Note: the PDK is modified. The flow below ran on IHP SG13G2 with a modified .lib file, in which the cells' delays, pin capacitances and power were randomly rescaled. The results are therefore not those of the original IHP SG13G2. The other PDK files (.lef, .gds, wire RC) are unchanged.

## src/rtl/shift_arbiter.sv

```systemverilog
// Round-robin arbiter that shares one dual-channel right shifter among four requesters.
// Operands are latched at grant; results return on shared registers with a per-requester Ack pulse.
module shift_arbiter #(
  parameter int BW      = 15,
  parameter int NREQ    = 4,
  parameter int TIMEOUT = 63
) (
  input  logic                 Clock,
  input  logic                 Reset,
  input  logic [NREQ-1:0]      Req,
  input  logic [NREQ*BW-1:0]   In1Bus,
  input  logic [NREQ*BW-1:0]   In2Bus,
  input  logic [NREQ*4-1:0]    AmtBus,
  output logic [NREQ-1:0]      Gnt,
  output logic [NREQ-1:0]      Ack,
  output logic [BW-1:0]        Out1,
  output logic [BW-1:0]        Out2,
  output logic                 Err,
  output logic                 SH_Start,
  output logic [BW-1:0]        SH_IN1,
  output logic [BW-1:0]        SH_IN2,
  output logic [4:0]           SH_Amount,
  input  logic [BW-1:0]        SH_OUT1,
  input  logic [BW-1:0]        SH_OUT2,
  input  logic                 SH_End,
  input  logic                 SH_Busy
);

  typedef enum logic [1:0] {
    IDLE = 2'd0,
    WAIT = 2'd1,
    DONE = 2'd2
  } state_t;

  state_t      state;
  state_t      state_next;
  logic [1:0]  ptr;
  logic [7:0]  wd_cnt;
  logic        pick_valid;
  logic [1:0]  pick_idx;
  logic        grant_fire;
  logic        end_fire;
  logic        timeout_fire;

  // Search order is ptr+1, ptr+2, ptr+3, ptr; walking it backwards lets the
  // highest-priority candidate overwrite the others.
  function automatic logic [2:0] rr_pick(input logic [3:0] req, input logic [1:0] p);
    logic [1:0] idx;
    logic [2:0] r;
    r = 3'b000;
    for (int k = 4; k >= 1; k--) begin
      idx = p + 2'(k);
      if (req[idx]) r = {1'b1, idx};
    end
    return r;
  endfunction

  always_comb begin
    {pick_valid, pick_idx} = rr_pick(Req, ptr);
  end

  // State register.
  // NOTE: sequential state uses non-blocking assignments so every flop samples
  // pre-edge values regardless of process ordering.
  always_ff @(posedge Clock or posedge Reset) begin
    if (Reset) state <= IDLE;
    else       state <= state_next;
  end

  // Next-state logic.
  // NOTE: the default assignment up front keeps this block free of inferred latches.
  always_comb begin
    state_next = state;
    unique case (state)
      IDLE:    if (grant_fire)              state_next = WAIT;
      WAIT:    if (end_fire || timeout_fire) state_next = DONE;
      DONE:                                  state_next = IDLE;
      default:                               state_next = IDLE;
    endcase
  end

  // Control strobes decoded from state; a stray End outside WAIT is ignored here.
  always_comb begin
    grant_fire   = (state == IDLE) && pick_valid;
    end_fire     = (state == WAIT) && SH_End;
    timeout_fire = (state == WAIT) && !SH_End && (wd_cnt == 8'(TIMEOUT - 1));
  end

  // Datapath and registered outputs.
  // NOTE: every register here, including the operand and result registers, is
  // reset so that all outputs read zero straight out of reset.
  always_ff @(posedge Clock or posedge Reset) begin
    if (Reset) begin
      Gnt       <= '0;
      Ack       <= '0;
      Out1      <= '0;
      Out2      <= '0;
      Err       <= 1'b0;
      SH_Start  <= 1'b0;
      SH_IN1    <= '0;
      SH_IN2    <= '0;
      SH_Amount <= '0;
      ptr       <= 2'd3;
      wd_cnt    <= '0;
    end else begin
      SH_Start <= grant_fire;
      Ack      <= '0;

      if (grant_fire) begin
        Gnt       <= NREQ'(1) << pick_idx;
        SH_IN1    <= In1Bus[int'(pick_idx)*BW +: BW];
        SH_IN2    <= In2Bus[int'(pick_idx)*BW +: BW];
        SH_Amount <= {1'b0, AmtBus[int'(pick_idx)*4 +: 4]};
        wd_cnt    <= '0;
        ptr       <= pick_idx;
      end

      if (state == WAIT) wd_cnt <= wd_cnt + 8'd1;

      if (end_fire) begin
        Out1 <= SH_OUT1;
        Out2 <= SH_OUT2;
        Ack  <= Gnt;
        Gnt  <= '0;
      end

      // Abort keeps the previous results; Err is sticky until Reset.
      if (timeout_fire) begin
        Err <= 1'b1;
        Ack <= Gnt;
        Gnt <= '0;
      end
    end
  end

  // Shifter Busy is only monitored: it must be high for the whole WAIT after Start.
  a_busy_in_wait: assert property (@(posedge Clock) disable iff (Reset)
    (state == WAIT && !SH_Start) |-> SH_Busy);

  a_gnt_onehot: assert property (@(posedge Clock) disable iff (Reset)
    $onehot0(Gnt));

  a_start_pulse: assert property (@(posedge Clock) disable iff (Reset)
    SH_Start |=> !SH_Start);

endmodule

```

## config.mk

```make
export PLATFORM = ihp-sg13g2
export DESIGN_NAME = shift_arbiter
export DESIGN_NICKNAME = d
export VERILOG_FILES = /design/src/rtl/shift_arbiter.sv
export SDC_FILE = /design/constraint.sdc
export NUM_CORES = 1
export LEC_CHECK = 0
export BUFFER_PORTS_ARGS = -buffer_cell sg13g2_buf_1
export CORE_AREA = 20 20 128 184
export DETAILED_ROUTE_END_ITERATION = 8
export DIE_AREA = 0 0 148 204
export LIB_FILES = /design/modified/sg13g2_stdcell_typ_1p20V_25C.lib
export PLACE_DENSITY = 0.81
export RECOVER_POWER = 100
export SETUP_SLACK_MARGIN = 0.5
export SKIP_LAST_GASP = 1
export SYNTH_ARGS = -nofsm -noshare
export SYNTH_HDL_FRONTEND = slang
export SYNTH_SLANG_ARGS = --single-unit
```

## constraint.sdc

```tcl
create_clock -name Clock -period 2.4 [get_ports Clock]
set_clock_uncertainty 0.15 [all_clocks]
set_input_delay 0.12 -clock Clock [delete_from_list [all_inputs] [get_ports Clock]]
set_output_delay 0.12 -clock Clock [all_outputs]
set_load 0.05 [all_outputs]
```

## ihp-sg13g2_excerpts/config.mk

```make
# Some lines of ihp-sg13g2/config.mk
# A value set with ?= is a default, which the design's own settings replace.
export DONT_USE_CELLS += \
sg13g2_lgcp_1 \
sg13g2_sighold \
sg13g2_slgcp_1 \
sg13g2_dfrbp_2
export IO_PLACER_V ?= Metal2
export IO_PLACER_H ?= Metal3
export CORE_MARGIN ?= 17.5
export PLACE_DENSITY ?= 0.65
export MIN_ROUTING_LAYER    ?= Metal2
export MAX_ROUTING_LAYER    ?= Metal5
```

## ihp-sg13g2_excerpts/tech.lef

```lef
# Some lines of ihp-sg13g2/lef/sg13g2_tech.lef
LAYER Metal2
  TYPE ROUTING ;
  DIRECTION VERTICAL ;
  PITCH 0.48 ;
  WIDTH 0.20 ;
END Metal2
LAYER Metal3
  TYPE ROUTING ;
  DIRECTION HORIZONTAL ;
  PITCH 0.42 ;
  WIDTH 0.20 ;
END Metal3
LAYER Metal4
  TYPE ROUTING ;
  DIRECTION VERTICAL ;
  PITCH 0.48 ;
  WIDTH 0.20 ;
END Metal4
LAYER Metal5
  TYPE ROUTING ;
  DIRECTION HORIZONTAL ;
  PITCH 0.42 ;
  WIDTH 0.20 ;
END Metal5
# Some lines of ihp-sg13g2/lef/sg13g2_stdcell.lef
SITE CoreSite
  CLASS CORE ;
  SIZE 0.48 BY 3.78 ;
END CoreSite
```

## ihp-sg13g2_excerpts/setRC.tcl

```tcl
# Some lines of ihp-sg13g2/setRC.tcl
# kohm/um and pF/um, for estimates until the routed wires are extracted.
set_layer_rc -layer Metal2 -resistance 2.53519E-03 -capacitance 1.69121E-04
set_layer_rc -layer Metal3 -resistance 1.54329E-03 -capacitance 1.82832E-04
set_layer_rc -layer Metal4 -resistance 6.31424E-04 -capacitance 1.66454E-04
set_layer_rc -layer Metal5 -resistance 6.84051E-04 -capacitance 8.57431E-05
set_wire_rc -signal -resistance 2.07259E-03 -capacitance 1.73072E-04
set_wire_rc -clock -resistance 2.48603E-03 -capacitance 1.44812E-04
```

## ihp-sg13g2_excerpts/modified/cells.lib

```liberty
/* modified .lib: these are not the original PDK's values */
/* Excerpt of the modified library that the flow read. It holds, for a selection of cell families,
   the type with the most total area after synthesis of run 1. Some cells of the worst setup path
   after layout of run 1 are included. Some of that path's arcs have their delay table, with only
   the index points near the path's slews and loads. Where several tables fit an arc's edges, the
   slowest sets its delay; tables that set no delay on this path are left out. The other tables are
   samples, cut to their first index points. Everything else is left out. */
/* /design/modified/sg13g2_stdcell_typ_1p20V_25C.lib (modified) */
library (sg13g2_stdcell_typ_1p20V_25C) {
  delay_model : table_lookup;
  capacitive_load_unit (1,pf);
  leakage_power_unit : "1pW";
  time_unit : "1ns";
  voltage_unit : "1V";
  nom_voltage : 1.2;
  power_lut_template (POWER_7x7ds1) {
    variable_1 : input_transition_time;
    variable_2 : total_output_net_capacitance;
  }
  lu_table_template (TIMING_DELAY_7x7ds1) {
    variable_1 : input_net_transition;
    variable_2 : total_output_net_capacitance;
  }
  power_lut_template (passive_POWER_7x1ds1) {
    variable_1 : input_transition_time;
  }
  cell (sg13g2_a21o_1) {
    area : 12.7008;
    pin (X) {
      direction : "output";
      function : "((A1*A2)+B1)";
      max_capacitance : 0.3;
      timing () {
        related_pin : "A2";
        timing_sense : positive_unate;
        timing_type : combinational;
        when : "!B1";
        cell_fall (TIMING_DELAY_7x7ds1) {
          index_1 ("0.0966, 0.174");
          index_2 ("0.001, 0.0234");
          values ( \
            "0.138394, 0.206789", \
            "0.161231, 0.23107" \
          );
        }
      }
    }
    pin (A1) {
      direction : "input";
      capacitance : 0.00277193;
    }
    pin (A2) {
      direction : "input";
      capacitance : 0.00286349;
    }
    pin (B1) {
      direction : "input";
      capacitance : 0.00268426;
    }
  }
  cell (sg13g2_a221oi_1) {
    area : 14.5152;
    cell_leakage_power : 219.42;
    pin (Y) {
      direction : "output";
      function : "!((A1*A2)+(B1*B2)+C1)";
      max_capacitance : 0.3;
    }
    pin (A1) {
      direction : "input";
      capacitance : 0.00302588;
    }
    pin (A2) {
      direction : "input";
      capacitance : 0.00306252;
    }
    pin (B1) {
      direction : "input";
      capacitance : 0.00298302;
    }
    pin (B2) {
      direction : "input";
      capacitance : 0.003081;
    }
    pin (C1) {
      direction : "input";
      capacitance : 0.00291302;
    }
  }
  cell (sg13g2_and2_1) {
    area : 9.072;
    cell_leakage_power : 167.884;
    pin (X) {
      direction : "output";
      function : "(A*B)";
      max_capacitance : 0.3;
      timing () {
        related_pin : "A";
        timing_sense : positive_unate;
        timing_type : combinational;
        cell_rise (TIMING_DELAY_7x7ds1) {
          index_1 ("0.0186, 0.0966, 0.174");
          index_2 ("0.001, 0.0234");
          values ( \
            "0.0590048, 0.120223", \
            "0.0876536, 0.149738", \
            "0.106454, 0.169274" \
          );
        }
      }
    }
    pin (A) {
      direction : "input";
      capacitance : 0.00264426;
    }
    pin (B) {
      direction : "input";
      capacitance : 0.00263756;
    }
  }
  cell (sg13g2_buf_8) {
    area : 23.5872;
    cell_leakage_power : 623.421;
    pin (X) {
      direction : "output";
      function : "A";
      max_capacitance : 2.4;
      timing () {
        related_pin : "A";
        timing_sense : positive_unate;
        timing_type : combinational;
        cell_rise (TIMING_DELAY_7x7ds1) {
          index_1 ("0.0966, 0.174, 0.3294");
          index_2 ("0.001, 0.1872");
          values ( \
            "0.134897, 0.241481", \
            "0.170317, 0.279729", \
            "0.221535, 0.337373" \
          );
        }
      }
    }
    pin (A) {
      direction : "input";
      capacitance : 0.00796618;
    }
  }
  cell (sg13g2_dfrbpq_1) {
    area : 48.9888;
    cell_leakage_power : 765.774;
    pin (Q) {
      direction : "output";
      function : "IQ";
      max_capacitance : 0.3;
      timing () {
        related_pin : "CLK";
        timing_sense : non_unate;
        timing_type : rising_edge;
        cell_fall (TIMING_DELAY_7x7ds1) {
          index_1 ("0.0186, 0.0966");
          index_2 ("0.0234, 0.039");
          values ( \
            "0.167294, 0.194985", \
            "0.197482, 0.225282" \
          );
        }
      }
    }
    pin (CLK) {
      direction : "input";
      capacitance : 0.00315744;
      internal_power () {
        rise_power (passive_POWER_7x1ds1) {
          index_1 ("0.0186, 0.0966, 0.174");
          values ( \
            "0.00806416, 0.00778216, 0.00780144" \
          );
        }
      }
    }
    pin (D) {
      direction : "input";
      capacitance : 0.00161837;
    }
    pin (RESET_B) {
      direction : "input";
      capacitance : 0.00579879;
    }
    ff (IQ,IQN) {
      clear : "RESET_B'";
      clocked_on : "CLK";
      next_state : "D";
    }
  }
  cell (sg13g2_inv_1) {
    area : 5.4432;
    cell_leakage_power : 88.8345;
    pin (Y) {
      direction : "output";
      function : "!(A)";
      max_capacitance : 0.3;
      timing () {
        related_pin : "A";
        timing_sense : negative_unate;
        timing_type : combinational;
        cell_rise (TIMING_DELAY_7x7ds1) {
          index_1 ("0.0186, 0.0966");
          index_2 ("0.001, 0.0234, 0.039");
          values ( \
            "0.0230325, 0.0950845, 0.143513", \
            "0.0446134, 0.142664, 0.193023" \
          );
        }
      }
      internal_power () {
        related_pin : "A";
        rise_power (POWER_7x7ds1) {
          index_1 ("0.0186, 0.0966");
          index_2 ("0.001, 0.0234");
          values ( \
            "0.00119951, 0.0015425", \
            "0.00119916, 0.00135157" \
          );
        }
      }
    }
    pin (A) {
      direction : "input";
      capacitance : 0.00263805;
    }
  }
  cell (sg13g2_mux2_1) {
    area : 18.144;
    cell_leakage_power : 184.754;
    pin (X) {
      direction : "output";
      function : "(!S*A0)+(S*A1)";
      max_capacitance : 0.3;
      timing () {
        related_pin : "S";
        timing_sense : negative_unate;
        timing_type : combinational;
        when : "(A0 * !A1)";
        cell_fall (TIMING_DELAY_7x7ds1) {
          index_1 ("0.3294, 0.6408");
          index_2 ("0.001, 0.0234");
          values ( \
            "0.179026, 0.23181", \
            "0.214734, 0.267538" \
          );
        }
      }
      internal_power () {
        related_pin : "S";
        rise_power (POWER_7x7ds1) {
          index_1 ("0.0186, 0.0966");
          index_2 ("0.001, 0.0234, 0.039");
          values ( \
            "0.00943984, 0.00983566, 0.00986426", \
            "0.00934485, 0.0097206, 0.00978134" \
          );
        }
      }
    }
    pin (A0) {
      direction : "input";
      capacitance : 0.00342008;
    }
    pin (A1) {
      direction : "input";
      capacitance : 0.00354807;
    }
    pin (S) {
      direction : "input";
      capacitance : 0.00621188;
    }
  }
  cell (sg13g2_nand2_1) {
    area : 7.2576;
    cell_leakage_power : 103.994;
    pin (Y) {
      direction : "output";
      function : "!(A*B)";
      max_capacitance : 0.3;
    }
    pin (A) {
      direction : "input";
      capacitance : 0.00354969;
    }
    pin (B) {
      direction : "input";
      capacitance : 0.00366309;
    }
  }
  cell (sg13g2_nand2b_1) {
    area : 9.072;
    pin (Y) {
      direction : "output";
      function : "!(!A_N*B)";
      max_capacitance : 0.3;
      timing () {
        related_pin : "A_N";
        timing_sense : positive_unate;
        timing_type : combinational;
        cell_fall (TIMING_DELAY_7x7ds1) {
          index_1 ("0.0186, 0.0966");
          index_2 ("0.001, 0.0234");
          values ( \
            "0.0607708, 0.153925", \
            "0.0920124, 0.185742" \
          );
        }
      }
    }
    pin (A_N) {
      direction : "input";
      capacitance : 0.00275788;
    }
    pin (B) {
      direction : "input";
      capacitance : 0.00372121;
    }
  }
  cell (sg13g2_nor2_1) {
    area : 7.2576;
    cell_leakage_power : 116.922;
    pin (Y) {
      direction : "output";
      function : "!(A+B)";
      max_capacitance : 0.3;
      timing () {
        related_pin : "A";
        timing_sense : negative_unate;
        timing_type : combinational;
        cell_rise (TIMING_DELAY_7x7ds1) {
          index_1 ("0.0186, 0.0966");
          index_2 ("0.001, 0.0234, 0.039");
          values ( \
            "0.0322999, 0.133146, 0.202276", \
            "0.0505202, 0.157111, 0.226473" \
          );
        }
      }
    }
    pin (A) {
      direction : "input";
      capacitance : 0.00258458;
    }
    pin (B) {
      direction : "input";
      capacitance : 0.0024812;
    }
  }
  cell (sg13g2_o21ai_1) {
    area : 9.072;
    cell_leakage_power : 103.845;
    pin (Y) {
      direction : "output";
      function : "!((A1+A2)*B1)";
      max_capacitance : 0.3;
      timing () {
        related_pin : "A1";
        timing_sense : negative_unate;
        timing_type : combinational;
        cell_rise (TIMING_DELAY_7x7ds1) {
          index_1 ("0.0186, 0.0966");
          index_2 ("0.001, 0.0234, 0.039");
          values ( \
            "0.0741941, 0.248226, 0.367392", \
            "0.105837, 0.284196, 0.403676" \
          );
        }
      }
    }
    pin (A1) {
      direction : "input";
      capacitance : 0.00370871;
    }
    pin (A2) {
      direction : "input";
      capacitance : 0.00367466;
    }
    pin (B1) {
      direction : "input";
      capacitance : 0.00353059;
    }
  }
  cell (sg13g2_or3_1) {
    area : 12.7008;
    cell_leakage_power : 106.073;
    pin (X) {
      direction : "output";
      function : "(A+B+C)";
      max_capacitance : 0.3;
      timing () {
        related_pin : "A";
        timing_sense : positive_unate;
        timing_type : combinational;
        cell_rise (TIMING_DELAY_7x7ds1) {
          index_1 ("0.0186, 0.0966, 0.174");
          index_2 ("0.001, 0.0234");
          values ( \
            "0.0490629, 0.10047", \
            "0.0801359, 0.131843", \
            "0.101262, 0.153798" \
          );
        }
      }
    }
    pin (A) {
      direction : "input";
      capacitance : 0.00223104;
    }
    pin (B) {
      direction : "input";
      capacitance : 0.00217376;
    }
    pin (C) {
      direction : "input";
      capacitance : 0.00206665;
    }
  }
  cell (sg13g2_tielo) {
    area : 7.2576;
    cell_leakage_power : 86.772;
    pin (L_LO) {
      direction : "output";
      function : "0";
    }
  }
  cell (sg13g2_xor2_1) {
    area : 14.5152;
    cell_leakage_power : 212.54;
    pin (X) {
      direction : "output";
      function : "(A^B)";
      max_capacitance : 0.3;
      timing () {
        related_pin : "A";
        timing_sense : non_unate;
        timing_type : combinational;
        cell_rise (TIMING_DELAY_7x7ds1) {
          index_1 ("0.0186, 0.0966");
          index_2 ("0.001, 0.0234");
          values ( \
            "0.0710587, 0.230707", \
            "0.105681, 0.270758" \
          );
        }
      }
    }
    pin (A) {
      direction : "input";
      capacitance : 0.00505584;
    }
    pin (B) {
      direction : "input";
      capacitance : 0.00451934;
    }
  }
}
```

The following results are with the modified .lib, not the original.
# The excerpt's cells in the synthesized netlist of run 1
[synth_cell_usage] cell="dfrbpq_1" n=86 area_um2=4213.0
[synth_cell_usage] cell="mux2_1" n=81 area_um2=1469.7
[synth_cell_usage] cell="inv_1" n=65 area_um2=353.8
[synth_cell_usage] cell="a221oi_1" n=16 area_um2=232.2
[synth_cell_usage] cell="nor2_1" n=22 area_um2=159.7
[synth_cell_usage] cell="buf_8" n=4 area_um2=94.3
[synth_cell_usage] cell="nand2_1" n=12 area_um2=87.1
[synth_cell_usage] cell="o21ai_1" n=9 area_um2=81.6
[synth_cell_usage] cell="a21o_1" n=4 area_um2=50.8
[synth_cell_usage] cell="and2_1" n=5 area_um2=45.4
[synth_cell_usage] cell="xor2_1" n=2 area_um2=29.0
[synth_cell_usage] cell="or3_1" n=2 area_um2=25.4
[synth_cell_usage] cell="nand2b_1" n=2 area_um2=18.1
[synth_cell_usage] cell="tielo" n=1 area_um2=7.3
[synth_cell_usage] cell="other types (16)" n=71 area_um2=1304.5
[synth_cell_usage] cell="total" n=382 area_um2=8172.0

# Cell delays on the worst setup path of the routed design of run 1
# With extracted wires. A load is pins plus wire; the timer also models wire resistance, so a delay can differ from the table's value at that load.
[layout_launch] path_type="reg2reg" launch_clock_arrival_ns=0.4321
[layout_arcs] cell="dfrbpq_1" pins="CLK to Q" edge_in_out="rise to fall" input_wire_delay_ns=0.0000 input_slew_ns=0.0456 load_pF=0.0275 arc_delay_ns=0.1846 out_arrival_ns=0.6167
[layout_arcs] cell="nand2b_1" pins="A_N to Y" edge_in_out="fall to fall" input_wire_delay_ns=0.0006 input_slew_ns=0.0720 load_pF=0.0161 arc_delay_ns=0.1452 out_arrival_ns=0.7625
[layout_arcs] cell="a21o_1" pins="A2 to X" edge_in_out="fall to fall" input_wire_delay_ns=0.0002 input_slew_ns=0.1055 load_pF=0.0042 arc_delay_ns=0.1510 out_arrival_ns=0.9137
[layout_arcs] cell="a221oi_1" pins="A2 to Y" edge_in_out="fall to rise" input_wire_delay_ns=0.0000 input_slew_ns=0.0327 load_pF=0.0162 arc_delay_ns=0.2730 out_arrival_ns=1.1867
[layout_arcs] cell="buf_8" pins="A to X" edge_in_out="rise to rise" input_wire_delay_ns=0.0001 input_slew_ns=0.2730 load_pF=0.0640 arc_delay_ns=0.2410 out_arrival_ns=1.4278
[layout_arcs] cell="buf_1" pins="A to X" edge_in_out="rise to rise" input_wire_delay_ns=0.0010 input_slew_ns=0.0758 load_pF=0.0624 arc_delay_ns=0.3579 out_arrival_ns=1.7867
[layout_arcs] cell="mux2_1" pins="S to X" edge_in_out="rise to fall" input_wire_delay_ns=0.0014 input_slew_ns=0.3716 load_pF=0.0062 arc_delay_ns=0.1960 out_arrival_ns=1.9841
[layout_arcs] cell="a221oi_1" pins="A2 to Y" edge_in_out="fall to rise" input_wire_delay_ns=0.0001 input_slew_ns=0.0346 load_pF=0.0135 arc_delay_ns=0.2479 out_arrival_ns=2.2320
[layout_path_end] arrival_time_ns=2.2323 t_required_ns=2.5387 slack_ns=0.3064

The following results are with the modified .lib, not the original.
==> summary.md, run 1 <==
| Metric | Value |
|---|---|
| Status | `complete, but fails checks` |
| Failing checks | `fanout limit` |
| Core Util, Final | `79.8%` |
| Crit path launch type | `flip-flop` |
| TAP cells | `0` |
| LEAKAGE | `477 nW` |
| Via count | `5209` |
| Min Tclk post-route | `~2.1 ns` |
| Synthesis-to-finish area growth | `66.7%` |
| Finish-stage setup viols | `0` |
| Die outline width | `148 um` |
| Most frequent cell after synthesis | `dfrbpq_1` |
| Mapped Cells | `382` |
| Fin crit share | `87.2%` |
| Congestion Overflow GR | `0` |
| Main synth FF type | `dfrbpq_1` |
| Max-cap violations | `0` |
| RSZ-0062 raised after global routing | `true` |
| Setup TNS | `0 ns` |
| # diodes | `0` |
| Row count | `42` |
| Pins Over Slew Limit | `0` |
| Commonest cells post-synth | `dfrbpq_1, mux2_1, inv_1` |
| DPL Wire Length | `roughly 17 mm` |
| WL final | `30.0 mm` |
| FF+latch count, synth | `86` |
| Largest area contributor in the netlist | `dfrbpq_1` |
| Largest fanout on the critical path | `8` |
| H-tree lvl count | `4` |
| CTS root buf | `buf_8` |
| Post-Layout Cell Count | `844` |
| Power per cell area | `about 530 nW/um2` |
| Metal4 wire length | `2.63 mm` |
| FMAX | `0.478 GHz` |
| CP Data Arrival Time | `about 2.2 ns` |
| Count of input and output buffers | `roughly 250` |
| Vias per Instance | `6.17` |
| Final Hold Viols | `0` |
| Syn Area/Cell | `roughly 21 um2` |
| Pin count of the biggest net entering global routing | `17` |
| Clock Sinks | `86` |
| Placed cell count | `roughly 650` |
| CTS max path bufs | `2` |
| Antenna violations before repair | `0` |
| Crit path capture type | `flip-flop` |
| Core region area | `17100 um2` |
| Routed Antenna Nets | `0` |
| Die area | `about 30000 um2` |
| Wire length per cell | `about 36 um` |
| Hold Path Class | `primary input to flip-flop` |
| Final worst slack | `between 0.3 and 0.4 ns` |
| Final nets | `a little over 1000` |
| Post-Syn Nets | `between 500 and 600` |
| GP Congestion | `0.639` |
| Share of cells above drive strength 1 | `~4.0%` |
| WS Path Type | `flip-flop to flip-flop` |
| Sequential-to-total area share from yosys stat | `approximately half` |
| Pre-CTS setup slack | `0.462 ns` |
| CP required | `2.54 ns` |
| IO Pins | `249` |
| CTS tree | `done` |
| Clock-pin transition on the worst setup and hold timing paths | `0.05 ns` |
| Detailed Route Iter0 Violations | `530` |
| Slew margin rel. | `a little over four fifths` |
| Metal3 WL | `between 10 and 15 mm` |
| Gr usage total | `12.0%` |
| Final Total Pwr | `0.00720 W` |
| Yosys cell types | `30` |
| Max-fanout violation count | `1` |
| Warnings, synthesis | `1` |
| Initial Util | `47.9%` |
| Number of global-route vias before repair | `~4800` |
| Die Span Y | `204 um` |
| Area contributors post-synth | `dfrbpq_1, mux2_1, mux4_1` |
| Worst-Skew Late Latency | `between 0.4 and 0.5 ns` |
| Max VDD drop | `21.3 mV` |
| CTS Buf Count | `17` |
| Fill cell count | `509` |
| Synth Cell Area | `8170 um2` |
| First-pass GRT wire length | `39.0 mm` |
| 1st-pass router iterations | `4` |
| DRC Markers | `0` |
| Share of the synthesized area in the top cell type | `between 50 and 60%` |
| Worst-margin pin slew | `~0.42 ns` |
| Metal2 Routed Length | `approximately 15 mm` |
==> where the power goes <==
group          switching (W)  internal, W
combinational        0.00186      0.00127
clock               0.000481      0.00131
sequential          0.000257      0.00202
total                0.00260      0.00460
==> cell type report <==
cell class	instances	area (um2)	area share (%)
Clock buffer	27	894	6.57
Multi-Input combinational cell	202	3200	23.5
Tie cell	1	7.26	0.0533
Inverter	66	359	2.64
Timing Repair Buffer	462	4940	36.3
Sequential cell	86	4210	30.9
==> flip-flops by register name, indices dropped and copies added (netlist names) <==
register   cells
Ack            4
Err            1
Gnt            4
Out1          15
Out2          15
SH_Amount      4
SH_IN1        15
SH_IN2        15
SH_Start       1
ptr            2
state          2
wd_cnt         8
==> cells by family (layout without fill, tap and decap cells) <==
kind of cell,count (synthesis),in the layout,share of synthesized area (%)
AOI/OAI and AO/OA,37,37,5.37
and+or+nand+nor,63,63,6.68
xor gates and xnor gates,2,2,0.355
muxes,100,100,26.8
other,1,1,0.0888
DFF,86,86,51.6
buffers and inverters,93,555,9.10
==> stage by stage <==
stage	hold slack (ns)	instance area (um2)
after floorplan	0.0744	8170
after global placement	0.0731	9940
after detailed placement	0.0813	9940
after CTS	-0.197	13000
after global routing	-0.00922	13600
final	0.000227	13600
==> final timing paths <==
check                      slack (ns)  cells past startpoint        end   start
max                              0.31                      7  SH_IN2[5]  ptr[1]
max in group asynchronous        0.88                      5     ptr[0]   Reset
min                            0.0002                      4   state[0]  Req[0]
min in group asynchronous        0.64                      4   Out2[12]   Reset
min reg2reg                      0.09                      1     Ack[2]  Gnt[2]
max reg2reg                      0.31                      7  SH_IN2[5]  ptr[1]
==> critical path, cell delays in order, from the launching register on <==
cell      delay (ns)
dfrbpq_1        0.18
nand2b_1        0.15
a21o_1          0.15
a221oi_1        0.27
buf_8           0.24
buf_1           0.36
mux2_1          0.20
a221oi_1        0.25
==> cell usage in the layout, fill, tap and decap left out <==
master / instances
a21o_1: 4
a21oi_1: 7
a221oi_1: 16
a22oi_1: 1
and2_1: 5
and3_1: 1
buf_1: 287
buf_16: 16
buf_2: 1
buf_4: 13
buf_8: 3
dfrbpq_1: 86
dlygate4sd3_1: 169
inv_1: 66
mux2_1: 81
mux4_1: 19
nand2_1: 12
nand2b_1: 3
nand3_1: 5
nand3b_1: 3
nand4_1: 2
nor2_1: 22
nor2_2: 1
nor2b_1: 5
nor4_1: 2
o21ai_1: 9
or3_1: 2
tielo: 1
xor2_1: 2
==> routing by layer <==
layer | global-route usage (%) | vias up | part of all wire (%)
Metal5 | 0 | - | 0.13
Metal3 | 16.7 | 363 | 40
Metal4 | 1.06 | 10 | 8.8
Metal1 | - | 2313 | -
Metal2 | 32.3 | 2523 | 51
==> timing repair <==
action	4_1_cts	5_1_grt
setup buffers	0	3
gates resized for setup	1	6
gates cloned	0	0
setup endpoints to repair	8	20
endpoints found under the hold margin	70	34
pin swaps	0	1
hold buffers	135	34
(Power assumes the default switching activity.)
==> run 2, diff against run 1 <==
--- a/config.mk
+++ b/config.mk
@@ -6,11 +6,11 @@
 export NUM_CORES = 1
 export LEC_CHECK = 0
 export BUFFER_PORTS_ARGS = -buffer_cell sg13g2_buf_1
-export CORE_AREA = 20 20 128 184
+export CORE_AREA = 20 20 124 178
 export DETAILED_ROUTE_END_ITERATION = 8
-export DIE_AREA = 0 0 148 204
+export DIE_AREA = 0 0 144 198
 export LIB_FILES = /design/modified/sg13g2_stdcell_typ_1p20V_25C.lib
-export PLACE_DENSITY = 0.81
+export PLACE_DENSITY = 0.87
 export RECOVER_POWER = 100
 export SETUP_SLACK_MARGIN = 0.5
 export SKIP_LAST_GASP = 1
==> constraint.sdc (replaced) <==
create_clock -name Clock -period 2.7 [get_ports Clock]
set_clock_uncertainty 0.15 [all_clocks]
set_input_delay 0.135 -clock Clock [delete_from_list [all_inputs] [get_ports Clock]]
set_output_delay 0.135 -clock Clock [all_outputs]
set_load 0.05 [all_outputs]
The following results are with the modified .lib, not the original.
==> summary.md, run 2 (synthesis results as in run 1) <==
| Metric | Value |
|---|---|
| FMAX | `0.438 GHz` |
| DPL Wire Length | `around 17 mm` |
| Congestion Overflow GR | `0` |
| Pins Over Slew Limit | `0` |
| Placed cell count | `643` |
| CTS max path bufs | `2` |
| Via count | `5263` |
| Crit path launch type | `flip-flop` |
| Clock Sinks | `86` |
| CP required | `2.85 ns` |
| Final nets | `1008` |
| Number of global-route vias before repair | `4939` |
| Share of cells above drive strength 1 | `slightly below 4%` |
| Die Span Y | `between 150 and 200 um` |
| Count of input and output buffers | `246` |
| Final Hold Viols | `0` |
| Routed Antenna Nets | `0` |
| Finish-stage setup viols | `0` |
| H-tree lvl count | `4` |
| Post-route cell area | `13600 um2` |
| Row count | `just over 40` |
| Reg2reg start | `ptr[1]` |
| Commonest non-fill, non-tap cell in the layout | `buf_1` |
| Die outline width | `between 100 and 150 um` |
| Crit path capture type | `flip-flop` |
| Largest fanout on the critical path | `6` |
| IO Pins | `249` |
| Slew margin rel. | `80.3%` |
| 1st-pass router iterations | `4` |
| Hold Path Class | `primary input to flip-flop` |
| TAP cells | `0` |
| Critical Path Source | `ptr[1]` |
| Post-Place Cell Area | `9920 um2` |
| Core region area | `16100 um2` |
| CTS root buf | `buf_8` |
| Wire length per cell | `37.1 um` |
| CTS Buf Count | `17` |
| Leading cell types in the layout, fill and taps excluded | `buf_1, dlygate4sd3_1, dfrbpq_1` |
| CTS tree | `done` |
| # diodes | `0` |
| Min Tclk post-route | `roughly 2.3 ns` |
| Worst-margin pin slew | `approximately 0.5 ns` |
| LEAKAGE | `380 nW` |
| Antenna violations before repair | `0` |
| Gr usage total | `13.6%` |
| RSZ-0062 raised after global routing | `true` |
| Max-cap violations | `0` |
| CP Data Arrival Time | `around 2.4 ns` |
| Initial Util | `between 50% and 60%` |
| Detailed Route Iter0 Violations | `a little over 600` |
| Failing checks | `fanout limit` |
| WL final | `31.3 mm` |
| Max-fanout violation count | `1` |
| Power per cell area | `476 nW/um2` |
| Die area | `28500 um2` |
| Worst-Skew Late Latency | `0.44 ns` |
| Vias per Instance | `6.25` |
| GP Congestion | `0.630` |
| Pin count of the biggest net entering global routing | `17` |
| DRC Markers | `0` |
| Setup TNS | `0 ns` |
| Synthesis-to-finish area growth | `66.4%` |
| WS Path Type | `flip-flop to flip-flop` |
| Fin crit share | `84.6%` |
| Hold Startpoint | `Req[2]` |
| First-pass GRT wire length | `41.4 mm` |
| Clock-pin transition on the worst setup and hold timing paths | `0.05 ns` |
| Post-Layout Cell Count | `842` |
| Max VDD drop | `approximately 4.4 mV` |
| Status | `complete, but fails checks` |
[run 2: area by class of cell]
type / count / area, um2
inverter: 66 / 359
clock buffer: 27 / 894
timing repair buffer: 460 / 4930
multi-input combinational: 202 / 3200
sequential: 86 / 4210
fill: 440 / 2470
tie: 1 / 7.26
[run 2: routing by layer]
layer,global-route usage [%],wire length (um),share of wire [%]
Metal4,2.11,3450,11
Metal3,17.0,11300,36
Metal5,0,15,0.048
Metal2,38.7,16500,53
[run 2: stage by stage]
stage	hold WS, ns	total power, W	utilization, %	worst slack (ns)
4_1_cts	-0.188	0.00630	81.1	0.532
3_3_place_gp	0.0701	0.00444	61.8	0.605
5_1_grt	0.0691	0.00669	84.6	0.292
6_report	0.0496	0.00648	84.6	0.417
3_5_place_dp	0.0772	0.00450	61.8	0.574
2_1_floorplan	0.0889	0.00398	-	1.22
[run 2: final timing paths]
check,end,slack [ns],cells after the start
worst max-delay path,SH_IN2[8],0.42,8
worst min-delay path,state[0],0.05,4
worst max register to register,SH_IN2[8],0.42,8
worst min register to register,Ack[1],0.10,1
max in group asynchronous,Out2[13],1.00,5
min in group asynchronous,Out2[8],0.44,3
[run 2: timing repair]
action	CTS	global route
resized for setup	0	4
hold buffers	135	36
endpoints found under the setup margin	0	16
setup buffers	0	1
hold endpoints to repair	72	29
[run 2: report_power, final]
part | internal [W] | switching (W) | total [W]
clock | 0.00116 | 0.000441 | 0.00161
combinational | 0.00116 | 0.00167 | 0.00283
sequential | 0.00179 | 0.000241 | 0.00204
total | 0.00412 | 0.00235 | 0.00648
[run 2: worst max-delay path, stage by stage (launching register included)]
cell           delay (ns)
dfrbpq_1             0.18
nand2b_1             0.15
a21o_1               0.16
a221oi_1             0.15
buf_1                0.24
buf_4                0.26
mux2_1               0.15
dlygate4sd3_1        0.54
a221oi_1             0.17
==> run 3, diff against run 2 <==
--- a/config.mk
+++ b/config.mk
@@ -6,11 +6,11 @@
 export NUM_CORES = 1
 export LEC_CHECK = 0
 export BUFFER_PORTS_ARGS = -buffer_cell sg13g2_buf_1
-export CORE_AREA = 20 20 124 178
+export CORE_AREA = 20 20 128 184
 export DETAILED_ROUTE_END_ITERATION = 8
-export DIE_AREA = 0 0 144 198
+export DIE_AREA = 0 0 148 204
 export LIB_FILES = /design/modified/sg13g2_stdcell_typ_1p20V_25C.lib
-export PLACE_DENSITY = 0.87
+export PLACE_DENSITY = 0.81
 export RECOVER_POWER = 100
 export SETUP_SLACK_MARGIN = 0.5
 export SKIP_LAST_GASP = 1
==> constraint.sdc (replaced) <==
create_clock -name Clock -period 2.2 [get_ports Clock]
set_clock_uncertainty 0.15 [all_clocks]
set_input_delay 0.11 -clock Clock [delete_from_list [all_inputs] [get_ports Clock]]
set_output_delay 0.11 -clock Clock [all_outputs]
set_load 0.05 [all_outputs]
The following results are with the modified .lib, not the original.
==> summary.md, run 3 (synthesis results as in run 1) <==
| Metric | Value |
|---|---|
| Worst Hold Path EP | `Ack[1]` |
| Final worst slack | `0.290 ns` |
| WS Path Type | `flip-flop to flip-flop` |
| Wire length per cell | `~37 um` |
| IO Pins | `249` |
| Power per cell area | `584 nW/um2` |
| Clock-pin transition on the worst setup and hold timing paths | `0.05 ns` |
| CTS max path bufs | `2` |
| Status | `complete, but fails checks` |
| Internal power | `around 0.0052 W` |
| Number of global-route vias before repair | `4880` |
| Gr usage total | `12.3%` |
| # diodes | `0` |
| Final Hold Viols | `0` |
| Synthesis-to-finish area growth | `70.3%` |
| Critical Path Source | `ptr[1]` |
| Crit path launch type | `flip-flop` |
| Setup TNS | `0 ns` |
| Finish-stage setup viols | `0` |
| Worst Hold Path Cells | `1` |
| Worst-margin pin slew | `0.427 ns` |
| Commonest non-fill, non-tap cell in the layout | `buf_1` |
| CP Data Arrival Time | `2.04 ns` |
| H-tree lvl count | `4` |
| Row count | `42` |
| Pins Over Slew Limit | `0` |
| Core region area | `17100 um2` |
| DRC Markers | `0` |
| Fin crit share | `86.8%` |
| Detailed Route Iter0 Violations | `roughly 430` |
| CTS Buf Count | `17` |
| Routed Antenna Nets | `0` |
| Die Span Y | `204 um` |
| Max-fanout violation count | `1` |
| RR Endpoint | `SH_Amount[1]` |
| Reg2reg start | `ptr[1]` |
| LEAKAGE | `451 nW` |
| Worst hold slack | `between 0.08 and 0.09 ns` |
| GP Congestion | `0.638` |
| Max VDD drop | `~12 mV` |
| CTS tree | `done` |
| Via count | `approximately 5200` |
| Max-cap violations | `0` |
| Largest fanout on the critical path | `8` |
| Min Tclk post-route | `1.91 ns` |
| WL final | `31.5 mm` |
| Initial Util | `47.9%` |
| Combinational power share | `between 40% and 50%` |
| CTS root buf | `buf_8` |
| Crit path capture type | `flip-flop` |
| Final nets | `1021` |
| Hold Path Class | `flip-flop to flip-flop` |
| DPL Wire Length | `around 17 mm` |
| Leading cell types in the layout, fill and taps excluded | `buf_1, dlygate4sd3_1, dfrbpq_1` |
| 1st-pass router iterations | `4` |
| FMAX | `0.524 GHz` |
| Pre-CTS setup slack | `0.273 ns` |
| Clock Sinks | `86` |
| R2R Setup Slk | `0.29 ns` |
| Pin count of the biggest net entering global routing | `17` |
| Congestion Overflow GR | `0` |
| First-pass GRT wire length | `39.9 mm` |
| Die outline width | `148 um` |
| Failing checks | `fanout limit` |
| Antenna violations before repair | `0` |
| Worst-Skew Late Latency | `0.44 ns` |
| TAP cells | `0` |
| Switch share | `35.9%` |
| Hold Startpoint | `Gnt[1]` |
| Slew margin rel. | `about 83%` |
| Count of input and output buffers | `246` |
| Reg power frac | `30.7%` |
| Net Sw Power | `0.00292 W` |
| R2R cell count | `7` |
| RSZ-0062 raised after global routing | `true` |
| CP required | `about 2.3 ns` |
| Clock share of power | `a little under a quarter` |
| Die area | `30200 um2` |
| Share of cells above drive strength 1 | `4.68%` |
| Vias per Instance | `a little over 6` |
-- run 3: critical path, stage by stage, from the launching register on --
cell      delay [ns]
dfrbpq_1        0.17
nand2b_1        0.14
o21ai_1         0.15
a22oi_1         0.11
buf_1           0.24
and2_1          0.20
buf_1           0.30
a221oi_1        0.30
-- run 3: worst max-delay path by stage --
stage                         endpoint  cells after the start
after global placement       SH_IN1[2]                      8
after floorplan           SH_Amount[1]                      7
after global routing      SH_Amount[1]                      7
after CTS                 SH_Amount[2]                      7
after detailed placement     SH_IN2[1]                      8
final                     SH_Amount[1]                      7
-- run 3: repair_timing --
item,4_1_cts,5_1_grt
cloned,0,0
hold buffers,137,36
setup buffers,4,1
gates resized for setup,8,16
pin swaps,2,7
endpoints found under the setup margin,29,34
hold endpoints to repair,71,34
-- run 3: cell type report --
class                           instances  area [um2]
Clock buffer                           27         894
Inverter                               66         359
Multi-Input combinational cell        202        3200
Timing Repair Buffer                  473        5240
Tie cell                                1        7.26
Fill cell                             497        3150
Sequential cell                        86        4210
-- run 3: through the flow --
step | utilization (%) | area, um2 | instances | power, W
floorplan | - | 8170 | 382 | 0.00488
global placement | 58.4 | 9970 | 650 | 0.00545
detailed placement | 58.4 | 9970 | 650 | 0.00553
CTS | 77.4 | 13200 | 818 | 0.00776
global route | 81.5 | 13900 | 855 | 0.00839
finish | 81.5 | 13900 | 855 | 0.00813
-- run 3: per-layer routing --
metal / vias to the layer above / GRT usage, % / routed length [um]
Metal1: 2342 / - / -
Metal2: 2489 / 33.3 / 16000
Metal3: 394 / 16.7 / 12200
Metal4: 2 / 1.46 / 3310
Metal5: - / 0 / 6
-- run 3: power by group through the flow --
stage               clock network (W)  logic (W)  registers (W)
finish                        0.00195    0.00369        0.00250
global route                  0.00203    0.00383        0.00253
floorplan                           0    0.00145        0.00343
global placement                    0    0.00302        0.00243
CTS                           0.00195    0.00336        0.00244
detailed placement                  0    0.00307        0.00246
